--- src/rtl/fir_tdm_sequencer.sv ---
// Time-multiplexed FIR: one shared MAC stepped across TAPS sample/coefficient pairs per sample.
// Define FIR_TDM_SAT_EN to saturate the result to OW bits instead of wrapping.
module fir_tdm_sequencer #(
    parameter int unsigned TAPS = 4,
    parameter int unsigned DW   = 8,
    parameter int unsigned CW   = 8,
    parameter int unsigned OW   = 16
) (
    input  logic                    clk,
    input  logic                    rst_n,
    input  logic                    clr,
    input  logic                    in_valid,
    output logic                    in_ready,
    input  logic signed [DW-1:0]    x_in,
    output logic                    out_valid,
    input  logic                    out_ready,
    output logic signed [OW-1:0]    y_out,
    input  logic                    cfg_we,
    input  logic [$clog2(TAPS)-1:0] cfg_addr,
    input  logic signed [CW-1:0]    cfg_data,
    output logic                    cfg_ready,
    output logic                    busy
);

    localparam int unsigned KW = $clog2(TAPS);
    localparam int unsigned PW = DW + CW;
    localparam int unsigned AW = DW + CW + KW;

    typedef enum logic [1:0] {StIdle, StMac, StOut} state_e;

    state_e                state_q, state_d;
    logic [KW-1:0]         k_q, k_d;
    logic signed [AW-1:0]  acc_q, acc_d, acc_sum;
    logic signed [PW-1:0]  prod;
    logic signed [OW-1:0]  y_q, y_d, y_conv;
    logic signed [DW-1:0]  x_q [TAPS];
    logic signed [DW-1:0]  x_d [TAPS];
    logic signed [CW-1:0]  h_q [TAPS];
    logic signed [CW-1:0]  h_d [TAPS];

    assign prod    = PW'(x_q[k_q]) * PW'(h_q[k_q]);
    assign acc_sum = acc_q + AW'(prod);

`ifdef FIR_TDM_SAT_EN
    localparam int unsigned SW = (AW > OW) ? AW : OW;
    localparam logic signed [SW-1:0] SatMax = {{(SW-OW+1){1'b0}}, {(OW-1){1'b1}}};
    localparam logic signed [SW-1:0] SatMin = {{(SW-OW+1){1'b1}}, {(OW-1){1'b0}}};

    logic signed [SW-1:0] sum_ext;
    assign sum_ext = SW'(acc_sum);

    always_comb begin
        if (sum_ext > SatMax) begin
            y_conv = {1'b0, {(OW-1){1'b1}}};
        end else if (sum_ext < SatMin) begin
            y_conv = {1'b1, {(OW-1){1'b0}}};
        end else begin
            y_conv = OW'(sum_ext);
        end
    end
`else
    assign y_conv = OW'(acc_sum);
`endif

    always_comb begin
        state_d = state_q;
        k_d     = k_q;
        acc_d   = acc_q;
        y_d     = y_q;
        x_d     = x_q;
        h_d     = h_q;
        if (clr) begin
            // Clear wins over everything; coefficients are deliberately kept.
            state_d = StIdle;
            k_d     = '0;
            acc_d   = '0;
            y_d     = '0;
            for (int i = 0; i < TAPS; i++) x_d[i] = '0;
        end else begin
            unique case (state_q)
                StIdle: begin
                    if (cfg_we && (32'(cfg_addr) < TAPS)) h_d[cfg_addr] = cfg_data;
                    if (in_valid) begin
                        x_d[0] = x_in;
                        for (int i = 1; i < TAPS; i++) x_d[i] = x_q[i-1];
                        acc_d   = '0;
                        k_d     = '0;
                        state_d = StMac;
                    end
                end
                StMac: begin
                    acc_d = acc_sum;
                    k_d   = k_q + 1'b1;
                    if (k_q == KW'(TAPS - 1)) begin
                        y_d     = y_conv;
                        k_d     = '0;
                        state_d = StOut;
                    end
                end
                StOut: begin
                    if (out_ready) state_d = StIdle;
                end
                default: state_d = StIdle;
            endcase
        end
    end

    always_ff @(posedge clk or negedge rst_n) begin
        if (!rst_n) begin
            state_q <= StIdle;
            k_q     <= '0;
            acc_q   <= '0;
            y_q     <= '0;
            for (int i = 0; i < TAPS; i++) begin
                x_q[i] <= '0;
                h_q[i] <= CW'(i + 1);
            end
        end else begin
            state_q <= state_d;
            k_q     <= k_d;
            acc_q   <= acc_d;
            y_q     <= y_d;
            x_q     <= x_d;
            h_q     <= h_d;
        end
    end

    assign in_ready  = (state_q == StIdle);
    assign cfg_ready = (state_q == StIdle) && !clr;
    assign out_valid = (state_q == StOut);
    assign busy      = (state_q != StIdle);
    assign y_out     = y_q;

endmodule

--- config.mk ---
export PLATFORM = asap7
export DESIGN_NAME = fir_tdm_sequencer
export DESIGN_NICKNAME = d
export VERILOG_FILES = /design/src/rtl/fir_tdm_sequencer.sv
export SDC_FILE = /design/constraint.sdc
export NUM_CORES = 1
export LEC_CHECK = 0
export BUFFER_PORTS_ARGS = -buffer_cell BUFx2_ASAP7_75t_R
export CAP_MARGIN = 20
export CORE_ASPECT_RATIO = 1.25
export CORE_MARGIN = 2.5
export CORE_UTILIZATION = 47
export CORNER = TC
export CTS_BUF_LIST = BUFx16f_ASAP7_75t_R
export DETAILED_ROUTE_END_ITERATION = 8
export PLACE_DENSITY = 0.7
export SLEW_MARGIN = 20
export SYNTH_ARGS = -nofsm -noshare
export SYNTH_HDL_FRONTEND = slang
export SYNTH_SLANG_ARGS = --single-unit
--- constraint.sdc ---
# times in ps, capacitances in fF
create_clock -name clk -period 1440 [get_ports clk]
set_clock_uncertainty 10 [all_clocks]
set_input_delay 144 -clock clk [delete_from_list [all_inputs] [get_ports clk]]
set_output_delay 144 -clock clk [all_outputs]
set_load 5 [all_outputs]
--- asap7_excerpts/config.mk ---
# Some lines of asap7/config.mk
# The design's config.mk overrides what is set with ?=.
export DONT_USE_CELLS          = *x1p*_ASAP7* *xp*_ASAP7*
export DONT_USE_CELLS          += SDF* ICG*
export PLACE_DENSITY ?= 0.60
export MIN_ROUTING_LAYER       ?= M2
export MIN_CLK_ROUTING_LAYER   ?= M4
export MAX_ROUTING_LAYER       ?= M7
--- asap7_excerpts/tech.lef ---
# Some lines of asap7/lef/asap7_tech_1x_201209.lef
LAYER M2
  TYPE ROUTING ;
  DIRECTION HORIZONTAL ;
  WIDTH 0.018 ;
  PITCH 0.045 0.036 ;
END M2
LAYER M3
  TYPE ROUTING ;
  DIRECTION VERTICAL ;
  PITCH 0.036 ;
  WIDTH 0.018 ;
END M3
LAYER M4
  TYPE ROUTING ;
  DIRECTION HORIZONTAL ;
  PITCH 0.048 ;
  WIDTH 0.024 ;
END M4
LAYER M5
  TYPE ROUTING ;
  DIRECTION VERTICAL ;
  PITCH 0.048 ;
  WIDTH 0.024 ;
END M5
LAYER M6
  TYPE ROUTING ;
  DIRECTION HORIZONTAL ;
  PITCH 0.064 ;
  WIDTH 0.032 ;
END M6
LAYER M7
  TYPE ROUTING ;
  DIRECTION VERTICAL ;
  PITCH 0.064 ;
  WIDTH 0.032 ;
  TYPE ROUTING ;
  DIRECTION VERTICAL ;
END M7
# Some lines of asap7/lef/asap7sc7p5t_28_R_1x_220121a.lef
SITE asap7sc7p5t
  CLASS CORE ;
  SIZE 0.054 BY 0.270 ;
END asap7sc7p5t
--- asap7_excerpts/setRC.tcl ---
# Some lines of asap7/setRC.tcl
# kohm/um and fF/um, for estimates until the routed wires are extracted.
set_layer_rc -layer M2 -resistance 4.62311E-02 -capacitance 1.84542E-01
set_layer_rc -layer M3 -resistance 3.63251E-02 -capacitance 1.53955E-01
set_layer_rc -layer M4 -resistance 2.03083E-02 -capacitance 1.89434E-01
set_layer_rc -layer M5 -resistance 1.93005E-02 -capacitance 1.71593E-01
set_layer_rc -layer M6 -resistance 1.18619E-02 -capacitance 1.76146E-01
set_layer_rc -layer M7 -resistance 1.25311E-02 -capacitance 1.47030E-01
set_wire_rc -signal -resistance 3.23151E-02 -capacitance 1.73323E-01
set_wire_rc -clock -resistance 5.13971E-02 -capacitance 1.44549E-01
--- asap7_excerpts/cells.lib ---
/* An excerpt, not the whole library; the values are those that the flow read. It holds, for a
   selection of cell families, the type with the most total area after synthesis of the first run.
   Some cells of the worst setup path after synthesis of the first run are included. Some of that
   path's arcs have their delay table, with only the index points near the path's slews and loads.
   Of an arc's conditions, only those that set its delay on the path are kept. Further tables are
   examples, with their first few index points only. Units and nominal conditions, the same in each
   file, are given once. Everything else is left out. */
/* asap7/lib/NLDM/asap7sc7p5t_AO_RVT_TT_nldm_211120.lib.gz */
library (asap7sc7p5t_AO_RVT_TT_nldm_211120) {
  delay_model : table_lookup;
  capacitive_load_unit (1,ff);
  leakage_power_unit : "1pW";
  time_unit : "1ps";
  voltage_unit : "1V";
  nom_temperature : 25;
  nom_voltage : 0.7;
  operating_conditions (PVT_0P7V_25C) {
    process : 1;
    temperature : 25;
    voltage : 0.7;
  }
  lu_table_template (delay_template_7x7_x1) {
    variable_1 : input_net_transition;
    variable_2 : total_output_net_capacitance;
  }
  cell (AOI22x1_ASAP7_75t_R) {
    area : 0.1458;
    pin (Y) {
      direction : output;
      function : "(!A1 * !B1) + (!A1 * !B2) + (!A2 * !B1) + (!A2 * !B2)";
      max_capacitance : 46.08;
      timing () {
        related_pin : "B1";
        timing_sense : negative_unate;
        timing_type : combinational;
        when : "(!A1 * !A2 * B2)";
        cell_fall (delay_template_7x7_x1) {
          index_1 ("10, 20");
          index_2 ("2.88, 5.76");
          values ( \
            "16.708, 24.95", \
            "19.1401, 27.3191" \
          );
        }
      }
    }
    pin (A1) {
      direction : input;
      capacitance : 1.07125;
    }
    pin (A2) {
      direction : input;
      capacitance : 1.20547;
    }
    pin (B1) {
      direction : input;
      capacitance : 0.977455;
    }
    pin (B2) {
      direction : input;
      capacitance : 1.12135;
    }
  }
}
/* asap7/lib/NLDM/asap7sc7p5t_INVBUF_RVT_TT_nldm_220122.lib.gz */
library (asap7sc7p5t_INVBUF_RVT_TT_nldm_211120) {
  lu_table_template (delay_template_7x7_x1) {
    variable_1 : input_net_transition;
    variable_2 : total_output_net_capacitance;
  }
  cell (BUFx3_ASAP7_75t_R) {
    area : 0.08748;
    pin (Y) {
      direction : output;
      function : "A";
      max_capacitance : 92.16;
      timing () {
        related_pin : "A";
        timing_sense : positive_unate;
        timing_type : combinational;
        cell_rise (delay_template_7x7_x1) {
          index_1 ("5, 10, 20, 40");
          index_2 ("5.76, 11.52");
          values ( \
            "21.9643, 29.8402", \
            "23.7218, 31.6066", \
            "26.961, 34.7612", \
            "32.3295, 40.228" \
          );
        }
      }
    }
    pin (A) {
      direction : input;
      capacitance : 0.62959;
    }
  }
}
/* asap7/lib/NLDM/asap7sc7p5t_OA_RVT_TT_nldm_211120.lib.gz */
library (asap7sc7p5t_OA_RVT_TT_nldm_211120) {
  lu_table_template (delay_template_7x7_x1) {
    variable_1 : input_net_transition;
    variable_2 : total_output_net_capacitance;
  }
  cell (OA21x2_ASAP7_75t_R) {
    area : 0.10206;
    pin (Y) {
      direction : output;
      function : "(A1 * B) + (A2 * B)";
      max_capacitance : 92.16;
      timing () {
        related_pin : "A2";
        timing_sense : positive_unate;
        timing_type : combinational;
        cell_rise (delay_template_7x7_x1) {
          index_1 ("20, 40, 80");
          index_2 ("1.44, 2.88, 5.76");
          values ( \
            "25.0815, 28.7889, 35.1427", \
            "30.4579, 34.2161, 40.6171", \
            "37.5219, 41.3087, 47.7612" \
          );
        }
      }
    }
    pin (A1) {
      direction : input;
      capacitance : 0.554684;
    }
    pin (A2) {
      direction : input;
      capacitance : 0.584891;
    }
    pin (B) {
      direction : input;
      capacitance : 0.572654;
    }
  }
}
/* asap7/lib/NLDM/asap7sc7p5t_SEQ_RVT_TT_nldm_220123.lib */
library (asap7sc7p5t_SEQ_RVT_TT_nldm_220123) {
  power_lut_template (passive_power_template_7x1) {
    variable_1 : input_transition_time;
  }
  cell (DFFASRHQNx1_ASAP7_75t_R) {
    area : 0.37908;
    leakage_power () {
      value : 288.555;
    }
    pin (QN) {
      direction : output;
      function : "IQN";
      max_capacitance : 46.08;
    }
    pin (CLK) {
      direction : input;
      capacitance : 0.462899;
      internal_power () {
        when : "(!D * !RESETN * !SETN * !QN)";
        rise_power (passive_power_template_7x1) {
          index_1 ("5, 10, 20");
          values ( \
            "0.267014, 0.264108, 0.259228" \
          );
        }
      }
    }
    pin (D) {
      direction : input;
      capacitance : 0.561679;
    }
    pin (RESETN) {
      direction : input;
      capacitance : 0.73979;
    }
    pin (SETN) {
      direction : input;
      capacitance : 1.07945;
    }
    ff (IQN,IQNN) {
      clear : "!SETN";
      clocked_on : "CLK";
      next_state : "!D";
      preset : "!RESETN";
    }
  }
}
/* asap7/lib/NLDM/asap7sc7p5t_SIMPLE_RVT_TT_nldm_211120.lib.gz */
library (asap7sc7p5t_SIMPLE_RVT_TT_nldm_211120) {
  lu_table_template (delay_template_7x7_x1) {
    variable_1 : input_net_transition;
    variable_2 : total_output_net_capacitance;
  }
  power_lut_template (power_template_7x7_x1) {
    variable_1 : input_transition_time;
    variable_2 : total_output_net_capacitance;
  }
  cell (FAx1_ASAP7_75t_R) {
    area : 0.20412;
    leakage_power () {
      value : 212.189;
    }
    pin (CON) {
      direction : output;
      function : "(!A * !B) + (!A * !CI) + (!B * !CI)";
      max_capacitance : 46.08;
      timing () {
        related_pin : "B";
        timing_sense : negative_unate;
        timing_type : combinational;
        when : "(A * !CI)";
        cell_fall (delay_template_7x7_x1) {
          index_1 ("20, 40");
          index_2 ("1.44, 2.88");
          values ( \
            "24.7767, 33.1976", \
            "31.0518, 39.6323" \
          );
        }
      }
      internal_power () {
        related_pin : "CI";
        when : "(!A * B)";
        rise_power (power_template_7x7_x1) {
          index_1 ("5, 10, 20");
          index_2 ("0.72, 1.44, 2.88");
          values ( \
            "0.210659, 0.211477, 0.212252", \
            "0.209169, 0.209889, 0.210842", \
            "0.204622, 0.206806, 0.208157" \
          );
        }
      }
    }
    pin (SN) {
      direction : output;
      function : "(A * B * !CI) + (A * !B * CI) + (!A * B * CI) + (!A * !B * !CI)";
      max_capacitance : 46.08;
    }
    pin (A) {
      direction : input;
      capacitance : 1.82696;
    }
    pin (B) {
      direction : input;
      capacitance : 1.99671;
    }
    pin (CI) {
      direction : input;
      capacitance : 1.49446;
    }
  }
  cell (NAND2x1_ASAP7_75t_R) {
    area : 0.08748;
    leakage_power () {
      value : 91.2355;
    }
    pin (Y) {
      direction : output;
      function : "(!A) + (!B)";
      max_capacitance : 46.08;
      timing () {
        related_pin : "B";
        timing_sense : negative_unate;
        timing_type : combinational;
        cell_fall (delay_template_7x7_x1) {
          index_1 ("10, 20, 40");
          index_2 ("0.72, 1.44, 2.88");
          values ( \
            "8.14373, 10.2745, 14.4145", \
            "10.2158, 13.1088, 17.7457", \
            "12.9037, 16.8992, 23.1671" \
          );
        }
      }
    }
    pin (A) {
      direction : input;
      capacitance : 0.990183;
    }
    pin (B) {
      direction : input;
      capacitance : 0.990331;
    }
  }
  cell (OR3x1_ASAP7_75t_R) {
    area : 0.08748;
    pin (Y) {
      direction : output;
      function : "(A) + (B) + (C)";
      max_capacitance : 46.08;
      timing () {
        related_pin : "B";
        timing_sense : positive_unate;
        timing_type : combinational;
        cell_fall (delay_template_7x7_x1) {
          index_1 ("10, 20, 40");
          index_2 ("0.72, 1.44");
          values ( \
            "28.5706, 32.1562", \
            "30.9661, 34.5532", \
            "35.4464, 39.0772" \
          );
        }
      }
    }
    pin (A) {
      direction : input;
      capacitance : 0.591509;
    }
    pin (B) {
      direction : input;
      capacitance : 0.553062;
    }
    pin (C) {
      direction : input;
      capacitance : 0.553348;
    }
  }
  cell (XNOR2x2_ASAP7_75t_R) {
    area : 0.16038;
    leakage_power () {
      value : 236.537;
    }
    pin (Y) {
      direction : output;
      function : "(A * B) + (!A * !B)";
      max_capacitance : 92.16;
    }
    pin (A) {
      direction : input;
      capacitance : 0.972655;
    }
    pin (B) {
      direction : input;
      capacitance : 0.940348;
    }
  }
}
**Cells and area after synthesis of the first run, for the excerpt's cell types**

Instances and area:

| cell type | count | area of all instances (um^2) |
|---|---|---|
| DFFASRHQNx1 | 100 | 37.908 |
| FAx1 | 61 | 12.451 |
| NAND2x1 | 119 | 10.410 |
| XNOR2x2 | 51 | 8.179 |
| OA21x2 | 37 | 3.776 |
| OR3x1 | 13 | 1.137 |
| BUFx3 | 6 | 0.525 |
| AOI22x1 | 3 | 0.437 |
| types not in the excerpt (31) | 468 | 41.568 |
| all cells | 858 | 116.392 |

**Slew, load and delay along the worst setup path after synthesis of the first run**

OpenSTA, ideal clock, no wires.

- Path kind: reg2reg
- Launch clock arrival: 0.0 ps

Arcs:

| cell type | timing arc | transitions | input slew (ps) | load (fF) | cell delay (ps) | arrival at the output (ps) |
|---|---|---|---|---|---|---|
| DFFASRHQNx1 | CLK -> QN | rise -> rise | 0.0 | 3.54 | 66.5 | 66.5 |
| BUFx6f | A -> Y | rise -> rise | 44.8 | 5.70 | 28.0 | 94.5 |
| BUFx6f | A -> Y | rise -> rise | 13.8 | 7.68 | 21.5 | 116.0 |
| BUFx3 | A -> Y | rise -> rise | 15.6 | 6.79 | 26.9 | 143.0 |
| BUFx3 | A -> Y | rise -> rise | 24.0 | 7.16 | 29.9 | 172.9 |
| BUFx2 | A -> Y | rise -> rise | 25.2 | 7.22 | 35.9 | 208.8 |
| NAND2x1 | B -> Y | rise -> fall | 35.4 | 0.39 | 10.6 | 219.4 |
| OA211x2 | B -> Y | fall -> fall | 12.0 | 0.57 | 35.0 | 254.4 |
| AO21x1 | B -> Y | fall -> fall | 12.6 | 0.53 | 21.9 | 276.4 |
| BUFx2 | A -> Y | fall -> fall | 8.9 | 5.85 | 28.2 | 304.6 |
| NAND2x1 | A -> Y | fall -> rise | 23.9 | 2.00 | 22.4 | 327.0 |
| FAx1 | B -> CON | rise -> fall | 26.8 | 1.83 | 29.2 | 356.1 |
| [9 not listed] | -- | -- | -- | -- | -- | -- |
| AO32x1 | A3 -> Y | rise -> rise | 9.1 | 1.18 | 26.2 | 741.5 |
| INVx1 | A -> Y | rise -> fall | 17.6 | 1.49 | 12.8 | 754.3 |
| FAx1 | CI -> CON | fall -> rise | 14.2 | 3.08 | 40.2 | 794.5 |
| OA21x2 | A2 -> Y | rise -> rise | 73.2 | 0.56 | 34.0 | 828.5 |
| AO21x1 | B -> Y | rise -> rise | 10.4 | 0.98 | 16.7 | 845.3 |
| AOI22x1 | B1 -> Y | rise -> fall | 14.3 | 3.25 | 18.8 | 864.1 |
| OA21x2 | A2 -> Y | fall -> fall | 30.2 | 0.55 | 29.2 | 893.3 |
| OA21x2 | A1 -> Y | fall -> fall | 9.5 | 1.25 | 24.5 | 917.9 |
| OAI21x1 | B -> Y | fall -> rise | 10.7 | 1.47 | 9.5 | 927.4 |
| XNOR2x2 | A -> Y | rise -> fall | 22.2 | 1.62 | 39.5 | 966.9 |
| OR3x1 | B -> Y | fall -> fall | 12.6 | 1.25 | 31.8 | 998.7 |
| OAI21x1 | B -> Y | fall -> rise | 15.7 | 0.56 | 8.6 | 1007.3 |

- Arrival time: 1007.3 ps
- Required time: 1401.7 ps
- Setup slack: 394.4 ps

==> flow_metrics.env, run 1 <==
export IMPL_outcome="finished, final reports clean"
export IMPL_cts_tree="done"
export IMPL_stdcell_count=1102
export IMPL_detail_route_first_pass_iterations=4
export IMPL_path_clk_slew_ps=15
export IMPL_drv_cap=0
export IMPL_cts_hold_fix_buffers=0
export IMPL_end_kind="flip-flop"
export IMPL_p_sw_frac=0.461
export IMPL_combPwrFrac=0.797
export IMPL_track_usage=0.0651
export IMPL_ys_warn_count=1
export IMPL_power_switching_mw=0.391
export IMPL_cp_required_ps=1455
export IMPL_slew_viol_final=0
export IMPL_power_density_nw_per_um2=6640
export IMPL_grt_pass1_wl_mm=3.62
export IMPL_power_leakage_nw=86.5
export IMPL_critPathLaunchType="flip-flop"
export IMPL_rows=64
export IMPL_syn_inst=858
export IMPL_yosysSeqAreaShare=0.326
export IMPL_rsz0062_at_grt="false"
export IMPL_coreArea_um2=242
export IMPL_design_area_um2=128
export IMPL_htreeDepth=3
export IMPL_vias_per_cell=6.78
export IMPL_dp_hpwl_mm=1.73
export IMPL_synth_top_area_share=0.326
export IMPL_insertedDiodeCount=0
export IMPL_io_buffers=43
export IMPL_worst_path_max_fanout=20
export IMPL_syn_area_um2=116
export IMPL_finalHoldViolCount=0
export IMPL_final_cell_mix="144 x INVx1, 119 x NAND2x1, 100 x DFFASRHQNx1, 100 x TIEHIx1, 61 x FAx1"
export IMPL_dp_cells=1086
export IMPL_cts_made_buffers=9
export IMPL_placed_area_um2=124
export IMPL_max_slew_margin=0.266
export IMPL_layout_commonest_cell="INVx1"
export IMPL_layout_setup_ws_ps=290
export IMPL_drt_iter0_drc=228
export IMPL_grt_max_degree=62
export IMPL_synthTopCellsByArea="DFFASRHQNx1 33%, FAx1 11%, NAND2x1 8.9%"
export IMPL_drt_wirelength_per_cell_um=2.03
export IMPL_routed_wl_mm=2.24
export IMPL_initial_core_util=0.482
export IMPL_clock_power_share=0.098
export IMPL_setup_viol=0
export IMPL_fin_crit_ps=1150
export IMPL_layout_drive_gt1_share=0.316
export IMPL_ant_nets=0
export IMPL_internal_power_mw=0.458
export IMPL_tightest_slew_ps=235
export IMPL_post_cts_setup_buffers=0
export IMPL_die_area_um2=431
export IMPL_die_y_um=22.6
export IMPL_gp_congestion=0.579
export IMPL_globalRouteOverflowTotal=0
export IMPL_clock_fmax_ghz=0.869
export IMPL_synth_top_area_cell="DFFASRHQNx1"
export IMPL_place_ws_ps=299
export IMPL_area_growth_pct=9.93
export IMPL_path_class="flip-flop to flip-flop"
export IMPL_grt_pass1_vias=6914
export IMPL_hold_class="flip-flop to flip-flop"
export IMPL_power_frac_seq=0.105
export IMPL_clockBufferDepth=2
export IMPL_io_pins=44
export IMPL_fin_setup_tns_ps=0
export IMPL_ys_ff_latch=100
export IMPL_fillers=1257
export IMPL_ctsResizeCount=0
export IMPL_cp_data_arrival_time_ps=1166
export IMPL_min_period_over_period=0.799
export IMPL_synth_distinct_cells=39
export IMPL_vdd_drop_max_uv=3220
export IMPL_vias=7468
export IMPL_drc_errors=0
export IMPL_clockRootBuffer="BUFx16f"
export IMPL_syn_avg_cell_area_um2=0.136
export IMPL_clk_latency_ps=54
export IMPL_cts_sinks=100
export IMPL_final_nets=1054
export IMPL_fp_dieW_um=19.1
==> synth_stat cells (all sizes together) <==
cell       count
AO22           6
BUF           46
OAI21          9
XNOR2         54
INV          145
OR5            2
OA21          37
OA31           1
AOI22          3
OAI22         18
AND3           4
AOI211         2
OR2           24
NAND2        119
DFFASRHQN    100
AND4           3
NAND3          3
AND2          47
OR4            1
XOR2          13
AO211          8
AO32           5
NOR2          30
FA            61
MAJ           10
TIEHI          1
OA211         50
OR3           13
AOI21          5
AO221          1
AO21          37
==> logic make-up (layout without fill, tap and decap cells) <==
family                   after synthesis  count (layout)  share of synthesized area
XOR/XNOR                              67              67                     0.0927
flip-flops                           100             100                      0.326
AND/OR/NAND/NOR                      246             246                      0.188
AO/OA/AOI/OAI                        182             182                      0.185
other                                  1             100                   0.000376
buffers and inverters                191             208                     0.0898
adder cells (fa/ha/maj)               71              71                      0.118
==> flip-flops by register name, summed over array words and instances (netlist names) <==
name	cells
h_q	32
x_q	32
acc_q	16
y_out	16
k_q	2
state_q	2
==> power groups by stage <==
stage | Sequential [mW] | Combinational [mW] | Clock [mW]
final | 0.0892 | 0.677 | 0.0830
after global routing | 0.0899 | 0.707 | 0.0865
after CTS | 0.0892 | 0.678 | 0.0835
after detailed placement | 0.0902 | 0.676 | 0
after global placement | 0.0902 | 0.672 | 0
after floorplan | 0.0887 | 0.623 | 0
==> worst max-delay path, cell delays in order, from the launching register on <==
cell and delay [ps]:
DFFASRHQNx1 122, INVx1 93, OA211x2 73, AO21x1 44, NAND2x1 33, FAx1 71
FAx1 85, XOR2x2 47, FAx1 77, INVx1 30, FAx1 72, OR4x1 47
INVx1 9, AO32x1 27, INVx1 13, FAx1 43, OA21x2 35, AO21x1 17
AOI22x1 20, OA21x2 30, OA21x2 25, OAI21x1 10, AO32x1 30, XNOR2x2 39
OAI22x1 14
==> metal layers <==
layer | share of wire | vias to the layer above | GRT usage | wire length (µm)
M6 | 0 | 0 | 0 | 0
M1 | - | 2706 | - | -
M3 | 0.53 | 333 | 0.137 | 1200
M7 | 0 | - | 0 | 0
M4 | 0.078 | 50 | 0.0190 | 175
M5 | 0.023 | 2 | 0.0162 | 51
M2 | 0.37 | 4377 | 0.142 | 819
==> stage by stage <==
stage / total power [mW] / hold WS (ps) / utilization
3_3_place_gp: 0.762 / 47.4 / 0.513
5_1_grt: 0.884 / 47.6 / 0.529
6_report: 0.849 / 46.6 / 0.529
3_5_place_dp: 0.767 / 47.2 / 0.513
2_1_floorplan: 0.712 / 44.7 / -
4_1_cts: 0.851 / 47.0 / 0.529
==> cell type report <==
class / instances / area [µm²] / area share
clock buffers: 9 / 2.89 / 0.0226
clock inverters: 7 / 1.15 / 0.00900
inverters: 145 / 6.42 / 0.0501
multi-input cells: 566 / 68.0 / 0.531
flip-flops and latches: 100 / 37.9 / 0.296
well taps: 128 / 3.73 / 0.0292
tie cells: 100 / 4.37 / 0.0342
repair buffers: 47 / 3.50 / 0.0273
==> path summary, 6_finish.rpt <==
kind                            startpoint         to  slack (ps)  cells past startpoint
worst max-delay path                k_q[1]  acc_q[14]         290                     24
worst min-delay path             y_out[11]  y_out[11]          47                      1
worst max register to register      k_q[1]  acc_q[14]         290                     24
worst min register to register   y_out[11]  y_out[11]          47                      1
max in group asynchronous            rst_n     h_q[9]        1138                      2
min in group asynchronous            rst_n   y_out[1]          96                      1
No activity file was read; power rests on OpenSTA's default activity.
==> run 2: changes to the inputs <==
- clock period: 1440 -> 1110 ps (I/O delays scaled with it)
==> flow_metrics.env, run 2 (same netlist as run 1, synthesis figures left out) <==
export IMPL_drt_wirelength_per_cell_um=1.99
export IMPL_track_usage=0.0633
export IMPL_routed_wl_mm=2.20
export IMPL_clock_fmax_ghz=0.974
export IMPL_max_slew_margin=0.327
export IMPL_combPwrFrac=0.796
export IMPL_rows=64
export IMPL_critPathLaunchType="flip-flop"
export IMPL_post_cts_setup_buffers=0
export IMPL_hold_class="flip-flop to flip-flop"
export IMPL_initial_core_util=0.482
export IMPL_clockRootBuffer="BUFx16f"
export IMPL_ant_nets=0
export IMPL_gr_usage_m3=0.132
export IMPL_vdd_drop_max_uv=3460
export IMPL_internal_power_mw=0.595
export IMPL_clock_power_share=0.099
export IMPL_ctsResizeCount=0
export IMPL_fin_hold_ws_ps=47.1
export IMPL_power_frac_seq=0.105
export IMPL_r2r_end="acc_q[14]"
export IMPL_power_mw=1.10
export IMPL_p_sw_frac=0.460
export IMPL_rsz0062_at_grt="false"
export IMPL_reg2regPathDepth=24
export IMPL_min_period_over_period=0.925
export IMPL_globalRouteOverflowTotal=0
export IMPL_grt_util_m4=0.0168
export IMPL_final_nets=1057
export IMPL_power_density_nw_per_um2=8550
export IMPL_area_growth_pct=10.8
export IMPL_detail_route_first_pass_iterations=4
export IMPL_slew_viol_final=0
export IMPL_grt_pass1_wl_mm=3.55
export IMPL_min_from="y_out[2]"
export IMPL_startpoint="k_q[1]"
export IMPL_power_leakage_nw=88.1
export IMPL_worst_path_max_fanout=18
export IMPL_grt_use_m2=0.141
export IMPL_io_buffers=43
export IMPL_vias=7434
export IMPL_drt_iter0_drc=188
export IMPL_final_cell_mix="144 x INVx1, 119 x NAND2x1, 100 x DFFASRHQNx1, 100 x TIEHIx1, 61 x FAx1"
export IMPL_setup_viol=0
export IMPL_dp_hpwl_mm=1.70
export IMPL_grt_busiest_layer="M2"
export IMPL_top_regs="h_q: 32 flops, x_q: 32 flops"
export IMPL_layout_setup_ws_ps=83.0
export IMPL_power_switching_mw=0.508
export IMPL_cts_made_buffers=9
export IMPL_min_to="y_out[2]"
export IMPL_cts_hold_fix_buffers=0
export IMPL_cp_data_arrival_time_ps=1040
export IMPL_path_class="flip-flop to flip-flop"
export IMPL_clockBufferDepth=2
export IMPL_fin_crit_ps=1027
export IMPL_end_kind="flip-flop"
export IMPL_gp_congestion=0.571
export IMPL_tightest_slew_ps=215
export IMPL_layout_drive_gt1_share=0.318
export IMPL_die_area_um2=431
export IMPL_drv_cap=0
export IMPL_coreArea_um2=242
export IMPL_place_ws_ps=90.2
export IMPL_worst_hold_path_num_cells=1
export IMPL_io_pins=44
export IMPL_clk_latency_ps=53
export IMPL_path_clk_slew_ps=14
export IMPL_insertedDiodeCount=0
export IMPL_htreeDepth=3
export IMPL_fin_setup_tns_ps=0
export IMPL_cp_required_ps=1123
export IMPL_vias_per_cell=6.73
export IMPL_layout_commonest_cell="INVx1"
export IMPL_finalHoldViolCount=0
export IMPL_grt_pass1_vias=6799
export IMPL_grt_max_degree=69
export IMPL_rr_startpoint="k_q[1]"
export IMPL_timing_reg2reg_setup_slack_ps=83
export IMPL_cts_tree="done"
export IMPL_cts_sinks=100
export IMPL_drc_errors=0
export IMPL_fp_dieW_um=19.1
export IMPL_die_y_um=22.6
export IMPL_outcome="finished, final reports clean"
==> run 2: final cells by class <==
class / count / area [µm²]
Fill cell: 1265 / 113
Multi-Input combinational cell: 566 / 68.0
Clock buffer: 9 / 2.89
Tie cell: 100 / 4.37
Inverter: 145 / 6.42
Tap cell: 128 / 3.73
Clock inverter: 7 / 1.40
Timing Repair Buffer: 50 / 4.29
Sequential cell: 100 / 37.9
==> run 2: layer usage <==
layer | wire (µm) | up-vias
M6 | 0 | 0
M3 | 1160 | 359
M1 | - | 2715
M7 | 0 | -
M5 | 56 | 0
M4 | 183 | 43
M2 | 799 | 4317
==> run 2: worst max-delay path by stage <==
stage	to	depth (start not counted)
final	acc_q[14]	24
after global routing	acc_q[14]	24
after CTS	acc_q[14]	24
after detailed placement	y_out[12]	24
after global placement	y_out[12]	24
after floorplan	y_out[12]	30
==> run 2: per-stage QoR <==
stage	instance area [µm²]	utilization	cells
3_5_place_dp	124	0.513	1087
5_1_grt	129	0.534	1105
6_report	129	0.534	1105
4_1_cts	128	0.531	1103
3_3_place_gp	124	0.513	1087
2_1_floorplan	121	-	957
==> run 2: critical path: stages, from the launching register on <==
cell         delay, ps
DFFASRHQNx1         59
INVx1               54
OA211x2             68
AO21x1              44
NAND2x1             32
FAx1                64
FAx1                78
XOR2x2              46
FAx1                77
INVx1               30
FAx1                70
OR4x1               46
INVx1                9
AO32x1              27
INVx1               14
FAx1                43
OA21x2              35
AO21x1              17
AOI22x1             20
OA21x2              30
OA21x2              25
OAI21x1             11
AO32x1              30
XNOR2x2             39
OAI22x1             14
==> run 2: power groups by stage <==
stage / sequential, mW / combinational [mW] / clock, mW
CTS: 0.116 / 0.879 / 0.111
floorplan: 0.115 / 0.809 / 0
finish: 0.116 / 0.878 / 0.110
detailed placement: 0.117 / 0.877 / 0
global placement: 0.117 / 0.871 / 0
global route: 0.116 / 0.917 / 0.114
==> run 3: changes to the inputs <==
- CELL_PAD_IN_SITES_DETAIL_PLACEMENT: unset -> 1
- CELL_PAD_IN_SITES_GLOBAL_PLACEMENT: unset -> 2
- CORE_UTILIZATION: 47 -> 43
- PLACE_DENSITY: 0.7 -> 0.88
==> flow_metrics.env, run 3 (same netlist as run 1, synthesis figures left out) <==
export IMPL_outcome="finished, final reports clean"
export IMPL_cp_common_cell="FAx1"
export IMPL_drc_errors=0
export IMPL_final_core_util=0.485
export IMPL_coreArea_um2=265
export IMPL_drt_wirelength_per_cell_um=2.13
export IMPL_htreeDepth=3
export IMPL_max_slew_margin=0.309
export IMPL_fin_hold_ws_ps=46.8
export IMPL_clockRootBuffer="BUFx16f"
export IMPL_startpoint="k_q[0]"
export IMPL_final_cell_mix="144 x INVx1, 119 x NAND2x1, 100 x DFFASRHQNx1, 100 x TIEHIx1, 61 x FAx1"
export IMPL_finalHoldViolCount=0
export IMPL_io_buffers=43
export IMPL_area_growth_pct=10.3
export IMPL_timing_reg2reg_setup_slack_ps=83
export IMPL_power_leakage_nw=87.0
export IMPL_cts_tree="done"
export IMPL_routed_wl_mm=2.37
export IMPL_combPwrFrac=0.799
export IMPL_cpPeakStageDelay_ps=79
export IMPL_vias=7408
export IMPL_slowest_stage="FAx1"
export IMPL_globalRouteOverflowTotal=0
export IMPL_gp_congestion=0.550
export IMPL_slew_viol_final=0
export IMPL_worst_path_max_fanout=56
export IMPL_design_area_um2=128
export IMPL_ctsResizeCount=0
export IMPL_vias_per_cell=6.67
export IMPL_die_y_um=23.4
export IMPL_dp_hpwl_mm=1.82
export IMPL_reg2regPathDepth=25
export IMPL_layout_drive_gt1_share=0.318
export IMPL_p_sw_frac=0.461
export IMPL_clock_fmax_ghz=0.973
export IMPL_layout_commonest_cell="INVx1"
export IMPL_end_kind="flip-flop"
export IMPL_hold_class="flip-flop to flip-flop"
export IMPL_internal_power_mw=0.594
export IMPL_min_period_over_period=0.926
export IMPL_min_from="y_out[8]"
export IMPL_grt_pass1_wl_mm=3.75
export IMPL_clock_power_share=0.096
export IMPL_cp_data_arrival_time_ps=1040
export IMPL_min_to="y_out[8]"
export IMPL_clockBufferDepth=2
export IMPL_drt_iter0_drc=193
export IMPL_power_density_nw_per_um2=8580
export IMPL_cts_made_buffers=9
export IMPL_initial_core_util=0.440
export IMPL_ant_nets=0
export IMPL_detail_route_first_pass_iterations=4
export IMPL_fp_dieW_um=19.7
export IMPL_rr_startpoint="k_q[0]"
export IMPL_io_pins=44
export IMPL_cp_required_ps=1123
export IMPL_fin_crit_ps=1027
export IMPL_worst_hold_path_num_cells=1
export IMPL_insertedDiodeCount=0
export IMPL_tightest_slew_ps=221
export IMPL_fin_setup_tns_ps=0
export IMPL_power_frac_seq=0.105
export IMPL_placed_area_um2=124
export IMPL_fillers=1734
export IMPL_power_switching_mw=0.507
export IMPL_path_clk_slew_ps=15
export IMPL_clk_latency_ps=52
export IMPL_grt_pass1_vias=7056
export IMPL_post_cts_setup_buffers=0
export IMPL_vdd_drop_max_uv=3050
export IMPL_top_regs="h_q: 32 flops, x_q: 32 flops"
export IMPL_drv_cap=0
export IMPL_die_area_um2=461
export IMPL_rows=67
export IMPL_critPathLaunchType="flip-flop"
export IMPL_final_nets=1057
export IMPL_grt_max_degree=57
export IMPL_setup_viol=0
export IMPL_cts_sinks=100
export IMPL_r2r_end="acc_q[14]"
export IMPL_track_usage=0.0627
export IMPL_path_class="flip-flop to flip-flop"
export IMPL_rsz0062_at_grt="false"
export IMPL_cts_hold_fix_buffers=0
## run 3: cell types whose count changed in the layout (fill, tap and decap cells not counted), sizes merged
cell,previous run,this run
INV,149,150
CKINVDC,3,2
## run 3: through the flow
step	instances	setup WS [ps]	power, mW
floorplan	957	64.4	0.924
global placement	1095	109	0.995
detailed placement	1095	91.8	1.00
CTS	1111	82.1	1.11
global route	1111	34.9	1.15
finish	1111	82.7	1.10
## run 3: how the worst max path moves through the flow
| stage | to | slack, ps | cells past startpoint |
|---|---|---|---|
| floorplan | y_out[12] | 64 | 30 |
| global placement | y_out[12] | 109 | 25 |
| detailed placement | y_out[12] | 92 | 25 |
| CTS | acc_q[14] | 82 | 25 |
| global route | acc_q[14] | 35 | 25 |
| finish | acc_q[14] | 83 | 25 |
## run 3: power by group through the flow
stage               sequential (mW)  combinational, mW  clock (mW)
detailed placement            0.117              0.885           0
floorplan                     0.115              0.809           0
CTS                           0.116              0.886       0.107
finish                        0.115              0.880       0.106
global route                  0.116              0.921       0.111
global placement              0.117              0.878           0
## run 3: layout make-up
type	instances	area, µm²	share of cell area
Clock buffer	9	2.89	0.0225
Clock inverter	7	1.04	0.00807
Inverter	145	6.42	0.0500
Multi-Input combinational cell	566	68.0	0.530
Sequential cell	100	37.9	0.295
Tap cell	134	3.91	0.0304
Tie cell	100	4.37	0.0341
Timing Repair Buffer	50	3.82	0.0298
## run 3: metal layers
metal  routed length [µm]  vias to the layer above  part of all wire  global-route usage
M3                   1290                      242              0.54               0.138
M7                      0                        -                 0                   0
M2                    860                     4413              0.36               0.132
M4                    165                       37             0.070              0.0168
M6                      0                        0                 0                   0
M5                     50                        0             0.021              0.0157
M1                      -                     2716                 -                   -
## run 3: worst max-delay path, delay by kind of cell (launching register included)
family | cells | cell delay, ps
buffers and inverters | 4 | 97
AND/OR/NAND/NOR | 3 | 96
flip-flops | 1 | 58
adder cells (fa/ha/maj) | 5 | 334
XOR/XNOR | 2 | 85
AO/OA/AOI/OAI | 11 | 298
